`config.mk`:
```
export PLATFORM = ihp-sg13g2
export DESIGN_NAME = ofdm_frame_rx_ctrl
export DESIGN_NICKNAME = d
export VERILOG_FILES = /design/src/rtl/ofdm_frame_rx_ctrl_pkg.sv /design/src/rtl/ofdm_frame_rx_ctrl_fch_parser.sv /design/src/rtl/ofdm_frame_rx_ctrl.sv
export SDC_FILE = /design/constraint.sdc
export NUM_CORES = 1
export LEC_CHECK = 0
export BUFFER_PORTS_ARGS = -buffer_cell sg13g2_buf_2
export CAP_MARGIN = 40
export CELL_PAD_IN_SITES_DETAIL_PLACEMENT = 1
export CELL_PAD_IN_SITES_GLOBAL_PLACEMENT = 1
export CORE_UTILIZATION = 25
export CTS_CLUSTER_SIZE = 4
export DETAILED_ROUTE_END_ITERATION = 10
export GPL_ROUTABILITY_DRIVEN = 0
export PLACE_DENSITY_LB_ADDON = 0.1
export SLEW_MARGIN = 10
export SYNTH_ARGS = -nofsm -noshare
export SYNTH_HDL_FRONTEND = slang
export SYNTH_HIERARCHICAL = 1
export SYNTH_SLANG_ARGS = --single-unit
export TNS_END_PERCENT = 5
```
`constraint.sdc`:
```
create_clock -name clk -period 2.6 [get_ports clk]
set_input_delay 0.78 -clock clk [delete_from_list [all_inputs] [get_ports clk]]
set_output_delay 0.78 -clock clk [all_outputs]
set_load 0.02 [all_outputs]
```
`src/rtl/ofdm_frame_rx_ctrl_pkg.sv`:
```
// ---------------------------------------------------------------------------
// ofdm_frame_rx_ctrl_pkg
//   Definitions shared by the OFDM frame receive controller and its FCH
//   parser: receive-state encodings (visible on o_state), FCH byte count and
//   bit positions, the BPSK modulation code used for the FCH symbol, and the
//   FCH field decode helper.
// ---------------------------------------------------------------------------
package ofdm_frame_rx_ctrl_pkg;

   typedef enum logic [2:0] {
      ST_IDLE     = 3'd0,
      ST_PREAMBLE = 3'd1,
      ST_CP       = 3'd2,
      ST_SYMBOL   = 3'd3,
      ST_DONE     = 3'd4
   } rx_state_t;

   // FCH is carried BPSK-modulated in symbol 0
   localparam int BPSK_MOD = 1;

   localparam int FCH_BYTES    = 3;
   // byte0 bit 6 is reserved and must be zero
   localparam int FCH_RSVD_BIT = 6;
   // byte0 bit 7 is the LSB of the repetition coding indicator
   localparam int FCH_REP_BIT  = 7;

   typedef struct packed {
      logic [7:0] data_frame_size;
      logic [2:0] coding_indicator;
      logic [1:0] repition_coding_indicator;
      logic [5:0] subchanale_bitmap;
      logic       error;
   } fch_fields_t;

   // Decode the three FCH bytes; error flags nonzero reserved bits
   // (byte0[6] and byte2[7:4]).
   function automatic fch_fields_t fch_decode(input logic [7:0] b0,
                                              input logic [7:0] b1,
                                              input logic [7:0] b2);
      fch_fields_t f;
      f.subchanale_bitmap         = b0[5:0];
      f.repition_coding_indicator = {b1[0], b0[FCH_REP_BIT]};
      f.coding_indicator          = b1[3:1];
      f.data_frame_size           = {b2[3:0], b1[7:4]};
      f.error                     = b0[FCH_RSVD_BIT] | (|b2[7:4]);
      return f;
   endfunction

endpackage

```
`src/rtl/ofdm_frame_rx_ctrl_fch_parser.sv`:
```
// ---------------------------------------------------------------------------
// ofdm_fch_parser
//   Captures the first three demapped FCH bytes of a frame, decodes the
//   header fields and raises fch_done / fch_error.
//   clk, reset        : clock, async active-high reset
//   clear             : accepted frame start; wipes all FCH state
//   active            : controller is inside a frame (not IDLE)
//   fch_valid/data    : demapped FCH byte stream
//   symbol_index      : symbols completed so far (FCH timeout check)
//   data_frame_size, coding_indicator, repition_coding_indicator,
//   subchanale_bitmap : decoded fields, updated when byte 2 arrives
//   fch_done          : high from the cycle after byte 2 is accepted
//   fch_error         : reserved bits set, or FCH missing by symbol 3
// ---------------------------------------------------------------------------
module ofdm_fch_parser
   import ofdm_frame_rx_ctrl_pkg::*;
(
   input  logic        clk,
   input  logic        reset,
   input  logic        clear,
   input  logic        active,
   input  logic        fch_valid,
   input  logic [7:0]  fch_data,
   input  logic [15:0] symbol_index,
   output logic [7:0]  data_frame_size,
   output logic [2:0]  coding_indicator,
   output logic [1:0]  repition_coding_indicator,
   output logic [5:0]  subchanale_bitmap,
   output logic        fch_done,
   output logic        fch_error
);

   logic [7:0]  byte0, byte1;
   logic [1:0]  byte_cnt;
   fch_fields_t dec;

   // byte 2 is decoded straight off the bus so fields land with fch_done
   assign dec = fch_decode(byte0, byte1, fch_data);

   always_ff @(posedge clk or posedge reset) begin
      if (reset) begin
         byte0                     <= '0;
         byte1                     <= '0;
         byte_cnt                  <= '0;
         data_frame_size           <= '0;
         coding_indicator          <= '0;
         repition_coding_indicator <= '0;
         subchanale_bitmap         <= '0;
         fch_done                  <= 1'b0;
         fch_error                 <= 1'b0;
      end else if (clear) begin
         byte0                     <= '0;
         byte1                     <= '0;
         byte_cnt                  <= '0;
         data_frame_size           <= '0;
         coding_indicator          <= '0;
         repition_coding_indicator <= '0;
         subchanale_bitmap         <= '0;
         fch_done                  <= 1'b0;
         fch_error                 <= 1'b0;
      end else if (active) begin
         // fch_done gates capture, so bytes past the third are dropped
         if (fch_valid && !fch_done) begin
            case (byte_cnt)
               2'd0: byte0 <= fch_data;
               2'd1: byte1 <= fch_data;
               default: begin
                  data_frame_size           <= dec.data_frame_size;
                  coding_indicator          <= dec.coding_indicator;
                  repition_coding_indicator <= dec.repition_coding_indicator;
                  subchanale_bitmap         <= dec.subchanale_bitmap;
                  fch_done                  <= 1'b1;
                  if (dec.error) fch_error <= 1'b1;
               end
            endcase
            if (byte_cnt != 2'(FCH_BYTES - 1)) byte_cnt <= byte_cnt + 2'd1;
         end
         // header never arrived within the first three symbols
         if (!fch_done && symbol_index >= 16'd3) fch_error <= 1'b1;
      end
   end

endmodule

```
`src/rtl/ofdm_frame_rx_ctrl.sv`:
```
// ---------------------------------------------------------------------------
// ofdm_frame_rx_ctrl
//   Receive-side frame controller: after a start pulse it drops the two
//   preambles, then for every OFDM symbol drops the cyclic prefix and
//   forwards the useful samples toward the FFT. The FCH parser tells it how
//   many data symbols follow; the frame ends when enough symbols are in or
//   the FCH is bad/missing.
//   clk, reset             : clock, async active-high reset
//   start                  : frame-detect pulse (honoured in IDLE only)
//   in_valid, in_data_i/q  : received I/Q samples
//   fch_valid, fch_data    : demapped FCH bytes
//   out_valid, out_data_i/q: CP-stripped samples, one-cycle latency
//   out_symbol_last        : marks the last sample of each symbol
//   FCH fields, fch_done, fch_error : from the FCH parser
//   symbol_index           : symbols completed in this frame
//   done_receive           : one-cycle pulse while in DONE
//   o_state                : current state encoding
// ---------------------------------------------------------------------------
module ofdm_frame_rx_ctrl
   import ofdm_frame_rx_ctrl_pkg::*;
#(
   parameter int DATA_SIZE     = 16,
   parameter int SYMBOLS_SIZE  = 256,
   parameter int CP_LENGHT     = 8,
   parameter int PREAMBLE_SIZE = 256
) (
   input  logic                 clk,
   input  logic                 reset,
   input  logic                 start,
   input  logic                 in_valid,
   input  logic [DATA_SIZE-1:0] in_data_i,
   input  logic [DATA_SIZE-1:0] in_data_q,
   input  logic                 fch_valid,
   input  logic [7:0]           fch_data,
   output logic                 out_valid,
   output logic [DATA_SIZE-1:0] out_data_i,
   output logic [DATA_SIZE-1:0] out_data_q,
   output logic                 out_symbol_last,
   output logic [7:0]           data_frame_size,
   output logic [2:0]           coding_indicator,
   output logic [1:0]           repition_coding_indicator,
   output logic [5:0]           subchanale_bitmap,
   output logic                 fch_done,
   output logic                 fch_error,
   output logic [15:0]          symbol_index,
   output logic                 done_receive,
   output logic [2:0]           o_state
);

   localparam int CNT_W = $clog2(2*PREAMBLE_SIZE + SYMBOLS_SIZE + CP_LENGHT);
   localparam logic [CNT_W-1:0] PRE_LAST = CNT_W'(2*PREAMBLE_SIZE - 1);
   localparam logic [CNT_W-1:0] CP_LAST  = CNT_W'(CP_LENGHT - 1);
   localparam logic [CNT_W-1:0] SYM_LAST = CNT_W'(SYMBOLS_SIZE - 1);

   rx_state_t        state;
   logic [CNT_W-1:0] sample_cnt;
   logic             start_acc;
   logic             abort;
   logic [15:0]      sym_next;
   logic [16:0]      frame_need;

   assign o_state    = state;
   assign start_acc  = (state == ST_IDLE) && start;
   // a bad or missing FCH kills the frame from any in-frame state
   assign abort      = fch_error && (state == ST_PREAMBLE || state == ST_CP ||
                                     state == ST_SYMBOL);
   assign sym_next   = symbol_index + 16'd1;
   // FCH symbol plus data_frame_size data symbols
   assign frame_need = {9'd0, data_frame_size} + 17'd1;

   always_ff @(posedge clk or posedge reset) begin
      if (reset) begin
         state           <= ST_IDLE;
         sample_cnt      <= '0;
         symbol_index    <= '0;
         out_valid       <= 1'b0;
         out_symbol_last <= 1'b0;
         out_data_i      <= '0;
         out_data_q      <= '0;
         done_receive    <= 1'b0;
      end else begin
         out_valid       <= 1'b0;
         out_symbol_last <= 1'b0;
         done_receive    <= 1'b0;
         if (abort) begin
            state        <= ST_DONE;
            done_receive <= 1'b1;
         end else begin
            case (state)
               ST_IDLE: begin
                  if (start) begin
                     state        <= ST_PREAMBLE;
                     sample_cnt   <= '0;
                     symbol_index <= '0;
                  end
               end
               ST_PREAMBLE: begin
                  if (in_valid) begin
                     if (sample_cnt == PRE_LAST) begin
                        state      <= ST_CP;
                        sample_cnt <= '0;
                     end else begin
                        sample_cnt <= sample_cnt + CNT_W'(1);
                     end
                  end
               end
               ST_CP: begin
                  // FCH completed after the last needed symbol already ended
                  if (fch_done && {1'b0, symbol_index} >= frame_need) begin
                     state        <= ST_DONE;
                     done_receive <= 1'b1;
                  end else if (in_valid) begin
                     if (sample_cnt == CP_LAST) begin
                        state      <= ST_SYMBOL;
                        sample_cnt <= '0;
                     end else begin
                        sample_cnt <= sample_cnt + CNT_W'(1);
                     end
                  end
               end
               ST_SYMBOL: begin
                  if (in_valid) begin
                     out_valid  <= 1'b1;
                     out_data_i <= in_data_i;
                     out_data_q <= in_data_q;
                     if (sample_cnt == SYM_LAST) begin
                        out_symbol_last <= 1'b1;
                        symbol_index    <= sym_next;
                        sample_cnt      <= '0;
                        // fch_done here is the value before this cycle
                        if (fch_done && {1'b0, sym_next} >= frame_need) begin
                           state        <= ST_DONE;
                           done_receive <= 1'b1;
                        end else begin
                           state <= ST_CP;
                        end
                     end else begin
                        sample_cnt <= sample_cnt + CNT_W'(1);
                     end
                  end
               end
               default: state <= ST_IDLE;
            endcase
         end
      end
   end

   ofdm_fch_parser u_fch_parser (
      .clk                       (clk),
      .reset                     (reset),
      .clear                     (start_acc),
      .active                    (state != ST_IDLE),
      .fch_valid                 (fch_valid),
      .fch_data                  (fch_data),
      .symbol_index              (symbol_index),
      .data_frame_size           (data_frame_size),
      .coding_indicator          (coding_indicator),
      .repition_coding_indicator (repition_coding_indicator),
      .subchanale_bitmap         (subchanale_bitmap),
      .fch_done                  (fch_done),
      .fch_error                 (fch_error)
   );

endmodule

```
==> metrics.txt, run 1 <==
final setup vio count 0; DIE HEIGHT 237 um; number of global-route vias before repair 5530; final wirelength 26.0 mm; yosys warns 4; sequential element share of the synthesized area 0.494; Synth cell types 36; Reg clk slew, reported paths 30 ps; worst hold path type reg2reg; status complete, but fails checks; sum of negative setup slack 0 ps; Finished Cell Area 12100 um^2; CP max-delay cell nand4_1; drt wl/cell 32.3 um; CTS sink cnt 103; leakage power 1.76 uW; Worst Tran Pin Value 336 ps; Max Fclk 488 MHz; FF-to-FF path depth 11; Arr. time, crit path 2230 ps; first-pass GRT wire length 39.8 mm; grt ovf 0; Setup CP Type reg2reg; Post-route DRC 0; CORE AREA 40400 um^2; largest net degree at the start of global routing 17; initial DRC count 181; dominant cell type by area after synthesis dfrbpq_1; vias per cell 6.30; Ant. Diodes 0; vias 5070; initial antenna violation count 0; Post-Synthesis Cell Area 10200 um^2; gr usage total 0.0617; violated checks fanout limit; Area contributors post-synth dfrbpq_1, a21oi_1, nand2_1; pwr/cell area 523 nW/um^2; nets@finish 843; critical path depth 11; Setup crit end kind register; post-synthesis net count 690; Final Hold Fails 0; relative slew slack 0.866; clk buf depth 2; CTS root buf buf_8; FF/Latch Area 5050 um^2; Rows 53; post-CTS setup buffer count 0; IO buf count 119; hpwl dp 20.6 mm; Req. time, crit path 2780 ps; Peak VDD IR 0.00508 V; RSZ-0062 raised after global routing false; area grow syn2layout 18.4%; share of cells above drive strength 1 0.186; crit path time final 2050 ps; post-synthesis register bit count 103; synthesized area per cell 15.8 um^2; cts repair resizes 0; CP delay by family, top compound AO/OA/AOI/OAI gates; Cell Area, Placed 11300 um^2; die width 237 um; Final period util 0.788; footprint of the multi-input gates 4520 um^2; Routed Antenna Nets 0; CP max FO 8; max_cap viols 0; I/O pins 120; Initial Util 0.253; Synth Flop Type dfrbpq_1; FILL cells 2939; cts bufs inserted 17; Pre-antenna DRT Iters 4; H-tree lvl count 4; Buf+Inv Stages, Crit Path 2; # hold bufs at CTS 0; area share of the largest cell type after synthesis 0.494; Max Slew Vio Count 0; Crit path largest cell delay 330 ps; pre-CTS WS 396 ps; Mapped Cells 645; Worst-Skew Late Latency 300 ps; Worst Skew 6.62 ps; Setup crit start kind register; CTS tree done; worst path cell trace buf_1 -> nand4_1 -> nor2_2 -> nor2_2 -> a22oi_1 -> o21ai_1 -> o21ai_1 -> a21oi_2 -> buf_1 -> a21oi_1 -> a21o_1; worst setup margin 551 ps; max-fanout violation count 1; n_taps 0; die area 56200 um^2; WHS Path Cells 2
## worst paths after layout
| kind | start | to | slack, ps |
|---|---|---|---|
| min reg2reg | u_fch_parser/byte0[0] | u_fch_parser/subchanale_bitmap[0] | 300 |
| min | u_fch_parser/byte0[0] | u_fch_parser/subchanale_bitmap[0] | 300 |
| max in group asynchronous | reset | out_data_q[1] | 1200 |
| max | u_fch_parser/data_frame_size[0] | sample_cnt[5] | 550 |
| max reg2reg | u_fch_parser/data_frame_size[0] | sample_cnt[5] | 550 |
| min in group asynchronous | reset | sample_cnt[6] | 830 |
## placed cells by master, fill, tap and decap left out, types with 2 or more instances in the layout
master and count:
a21oi_1 77, and4_1 4, inv_1 43, a221oi_1 5
nor4_1 9, buf_1 58, a21oi_2 2, nand3_1 29
nor3_1 18, and3_1 2, nor3_2 3, and2_1 14
nor2_2 2, dfrbpq_1 103, buf_16 16, buf_2 120
buf_8 2, nor2_1 34, nand2_1 92, nand2b_1 28
a21o_1 13, o21ai_1 60, mux2_1 32, nand3b_1 5
a22oi_1 10, nand4_1 5, nor2b_1 4, xnor2_1 7
## where the power goes
part | switching (uW) | total (uW) | internal, uW
registers | 229 | 3100 | 2870
clock network | 508 | 1440 | 932
logic | 1040 | 1790 | 746
total | 1780 | 6330 | 4540
## synth_stat cells (13+ instances only)
cell type and instances:
a21o_1 13, a21oi_1 77, and2_1 14, buf_1 26, dfrbpq_1 103, inv_1 34, mux2_1 32, nand2_1 92
nand2b_1 28, nand3_1 29, nor2_1 34, nor3_1 18, o21ai_1 60
## final cells by class
class | count | area share
multi-input combinational | 462 | 0.374
clock buffer | 17 | 0.0620
inverter | 35 | 0.0159
timing repair buffer | 179 | 0.127
sequential | 103 | 0.417
clock inverter | 9 | 0.00405
## cells by family after synthesis
logic type | share of synthesized area
buffers and inverters | 0.0629
AND/OR/NAND/NOR | 0.216
XOR/XNOR | 0.0114
AO/OA/AOI/OAI | 0.158
multiplexers | 0.0569
flip-flops | 0.494
## stage by stage
stage,util,std cells,power [uW],hold slack (ps)
after global routing,0.299,805,6690,310
after global placement,0.280,779,4930,290
final,0.299,805,6330,299
after floorplan,-,645,4280,274
after detailed placement,0.280,779,4940,296
after CTS,0.299,805,6420,302
## metal layers
layer | share of wire | global-route usage | routed length [um] | vias to the layer above
Metal3 | 0.50 | 0.108 | 13000 | 35
Metal2 | 0.49 | 0.142 | 12700 | 2421
Metal4 | 0.011 | 0 | 288 | 0
Metal1 | - | - | - | 2614
Metal5 | 0 | 0 | 0 | -
## flip-flops by register name, summed over array words and instances, names as in the netlist, 6 cells and up
register                        cells
out_data_q                         16
out_data_i                         16
u_fch_parser/subchanale_bitmap      6
sample_cnt                         10
symbol_index                       16
u_fch_parser/data_frame_size        8
u_fch_parser/byte0                  8
u_fch_parser/byte1                  8
## tightest hold or removal path, delay by kind of cell (launching register included)
family           cells  cell delay, ps
AND/OR/NAND/NOR      1              40
AO/OA/AOI/OAI        1              50
flip-flops           1             180
Note: power is estimated with default switching activity, not from simulation.
==> run 2: changes to the inputs <==
--- a/config.mk
+++ b/config.mk
@@ -5,6 +5,7 @@
 export SDC_FILE = /design/constraint.sdc
 export NUM_CORES = 1
 export LEC_CHECK = 0
+export ABC_AREA = 1
 export BUFFER_PORTS_ARGS = -buffer_cell sg13g2_buf_2
 export CAP_MARGIN = 40
 export CELL_PAD_IN_SITES_DETAIL_PLACEMENT = 1
==> constraint.sdc (replaced) <==
create_clock -name clk -period 2.1 [get_ports clk]
set_input_delay 0.63 -clock clk [delete_from_list [all_inputs] [get_ports clk]]
set_output_delay 0.63 -clock clk [all_outputs]
set_load 0.02 [all_outputs]
==> run 2 against run 1 <==
Against the previous run: the flow still finishes with violations (fanout limit); via count decreased by 14%; clock power is 23% higher; sequential power grew 25%; non-clock buffer count is 10 higher; sequential cell count is the same; synthesized cell count shrank 11%; clock skew barely moved; design area fell by 4.1%; worst setup slack lost 330 ps; maximum frequency grew 9.2%; largest cell class unchanged.
==> metrics.txt, run 2 <==
CP max FO 7 (-1); first-pass GRT wire length 35.1 mm (-12%); simple-gate share of the synthesized area 0.221 (+0.00463); Worst-Skew Late Latency 300 ps (about the same); Final Non-Filler Cells 778 (-3.4%); FF-to-FF Start sample_cnt[0]; main combinational cell family by area after synthesis simple AND/OR/NAND/NOR gates; vias per cell 5.64 (-11%); mux contribution to synthesized area 0.0648 (+0.00794); Setup crit start kind register; post-synthesis register bit count 103 (unchanged); Final period util 0.894 (+0.106); sequential share of power 0.468 (-0.021); status complete, but fails checks; number of global-route vias before repair 4875 (-12%); critical path depth 21 (+10); vias 4385 (-14%); share of cells above drive strength 1 0.238 (+0.0515); part of the power in the clock network 0.215 (-0.013); Setup crit start sample_cnt[0]; Compound-Gate Fraction of Synth Area 0.0954 (-0.0631); yosys warns 4 (unchanged); die area 51600 um^2 (-8.1%); clk buf depth 2 (unchanged); Setup CP Type reg2reg; # hold bufs at CTS 0 (unchanged); relative slew slack 0.904 (+0.0380); CTS tree done; Finished Cell Area 11600 um^2 (-4.1%); initial antenna violation count 0 (unchanged); most frequent cell after synthesis nand2_1; cts bufs inserted 17 (unchanged); Setup crit end kind register; max_cap viols 0 (unchanged); switching power total 2490 uW (+40%); Synth Flop Type dfrbpq_1; CTS root buf buf_8; Max Fclk 533 MHz (+9.2%); Post-Synthesis Cell Area 9240 um^2 (-9.5%); dominant cell type by area after synthesis dfrbpq_1; worst reg2reg endpoint u_fch_parser/repition_coding_indicator[0]; FF-to-FF path depth 21 (+10); synthesized area per cell 16.1 um^2 (+1.7%); Total Power 8250 uW (+30%); final wirelength 22.7 mm (-13%); CP max-delay cell dfrbpq_2; nets@finish 816 (-3.2%); area grow syn2layout 25.6%; Max Slew Vio Count 0 (unchanged); Buf+Inv Stages, Crit Path 4 (+2); Rows 50 (-5.7%); hpwl dp 18.3 mm (-11%); combinational share of power 0.317 (+0.034); Sw Ratio 0.302 (+0.0202); largest net degree at the start of global routing 17 (unchanged); crit path time final 1880 ps (-172 ps); max-fanout violation count 1 (unchanged); Pre-antenna DRT Iters 4 (unchanged); die width 227 um (-4.2%); worst hold path type reg2reg; Post-route DRC 0 (unchanged); biggest regs out_data_i (16), out_data_q (16), symbol_index (16); most frequent cells in the layout buf_2, nand2_1, dfrbpq_1; Worst Skew 6.77 ps (+0.149 ps); area share of the largest cell type after synthesis 0.546 (+0.0519); Peak VDD IR 0.00974 V (+92%); I/O pins 120 (unchanged); Commonest cells post-synth nand2_1, dfrbpq_1, inv_1, o21ai_1, nor2_1; Cell Area, Placed 10700 um^2 (-5.4%); grt ovf 0 (unchanged); FF-to-FF setup slack 220 ps (-330 ps); IO buf count 119 (unchanged); Synth cell types 27 (-25%); Ant. Diodes 0 (unchanged); Initial Util 0.255 (+0.00245); Int Power 5760 uW (+27%); post-synthesis net count 619 (-10%); sequential element share of the synthesized area 0.546 (+0.0519); gr usage total 0.0596 (-0.00210); Mapped Cells 574 (-11%); leakage power 1.53 uW (-13%); RSZ-0062 raised after global routing true; DIE HEIGHT 227 um (-4.2%); pwr/cell area 711 nW/um^2 (+36%); violated checks fanout limit; final core utilization 0.320 (+0.0211); Req. time, crit path 2270 ps (-510 ps); Routed Antenna Nets 0 (unchanged); CP delay by family, top simple AND/OR/NAND/NOR gates; commonest non-fill, non-tap cell in the layout buf_2; Reg clk slew, reported paths 30 ps (about the same); CTS sink cnt 103 (unchanged); Area contributors post-synth dfrbpq_1, nand2_1, mux2_1; Crit path largest cell delay 200 ps (-130 ps); n_taps 0 (unchanged); final setup vio count 0 (unchanged); WHS 288 ps (-10.7 ps); Setup crit end u_fch_parser/repition_coding_indicator[0]; drt wl/cell 29.1 um (-9.9%); Worst Tran Pin Value 241 ps (-95.4 ps); worst path cell trace nand2_2 -> nor2_2 -> nand2_2 -> nor2_2 -> nand2_2 -> nor2_2 -> nand2_2 -> nor3_1 -> nor2_1 -> inv_2 -> nand2_1 -> a21oi_2 -> inv_2 -> nor2_2 -> inv_2 -> nand2_1 -> nand2_2 -> nor2_2 -> buf_8 -> nand2_1 -> o21ai_1; post-synthesis xor/xnor area fraction 0.0173 (+0.00591); Final Hold Fails 0 (unchanged); Arr. time, crit path 2040 ps (-190 ps); initial DRC count 163 (-9.9%); CORE AREA 36200 um^2 (-10%); Cells after DPL 746 (-4.2%); H-tree lvl count 4 (unchanged); WHS Path Cells 2 (unchanged)
run 2: metal layers:
| metal | track usage | vias to the layer above | routed length (um) |
|---|---|---|---|
| Metal1 | - | 2359 | - |
| Metal4 | 0 | 0 | 55 |
| Metal2 | 0.145 | 2016 | 12400 |
| Metal5 | 0 | - | 0 |
| Metal3 | 0.0979 | 10 | 10200 |
run 2: stage by stage:
stage	worst slack, ps	TNS, ps
floorplan	9.99	0
global placement	21.9	0
detailed placement	-79.9	-772
CTS	4.52	0
global route	-0.971	-0.971
finish	223	0
run 2: how the worst min path moves through the flow:
| stage | endpoint | slack [ps] | start |
|---|---|---|---|
| 2_1_floorplan | u_fch_parser/subchanale_bitmap[4] | 270 | u_fch_parser/byte0[4] |
| 3_3_place_gp | u_fch_parser/subchanale_bitmap[5] | 280 | u_fch_parser/byte0[5] |
| 3_5_place_dp | u_fch_parser/subchanale_bitmap[5] | 280 | u_fch_parser/byte0[5] |
| 4_1_cts | u_fch_parser/subchanale_bitmap[5] | 290 | u_fch_parser/byte0[5] |
| 5_1_grt | u_fch_parser/byte1[3] | 310 | u_fch_parser/byte1[3] |
| 6_report | u_fch_parser/subchanale_bitmap[5] | 290 | u_fch_parser/byte0[5] |
run 2: power by group through the flow:
stage	Sequential, uW	Clock [uW]	Combinational (uW)
finish	3860	1770	2620
global route	3920	1880	2960
CTS	3870	1820	2630
detailed placement	3890	0	2610
global placement	3880	0	2580
floorplan	4110	0	1340
run 2: area by class of cell:
class	count	area [um^2]
Fill cell	2646	24600
Sequential cell	103	5050
Timing Repair Buffer	189	1650
Inverter	69	385
Multi-Input combinational cell	391	3720
Clock buffer	17	749
Clock inverter	9	49.0
run 2: cells by family after synthesis:
kind of cell              after synthesis
buffers and inverters                  80
muxes                                  33
and+or+nand+nor                       252
xor gates and xnor gates               11
DFF                                   103
AOI/OAI and AO/OA                      95
run 2: timing repair:
item / CTS / global route
resized for setup: 3 / 14
setup buffers: 0 / 6
endpoints found under the setup margin: 15 / 40
pin swaps: 0 / 2
endpoints found under the hold margin: 0 / 0
run 2: worst reg2reg max path: stages, from the launching register on:
cell and delay [ps]:
dfrbpq_2 200, nand2_2 70, nor2_2 70, nand2_2 60
nor2_2 90, nand2_2 70, nor2_2 70, nand2_2 80
nor3_1 90, nor2_1 60, inv_2 40, nand2_1 80
a21oi_2 100, inv_2 50, nor2_2 60, inv_2 60
nand2_1 60, nand2_2 90, nor2_2 120, buf_8 110
nand2_1 60, o21ai_1 50
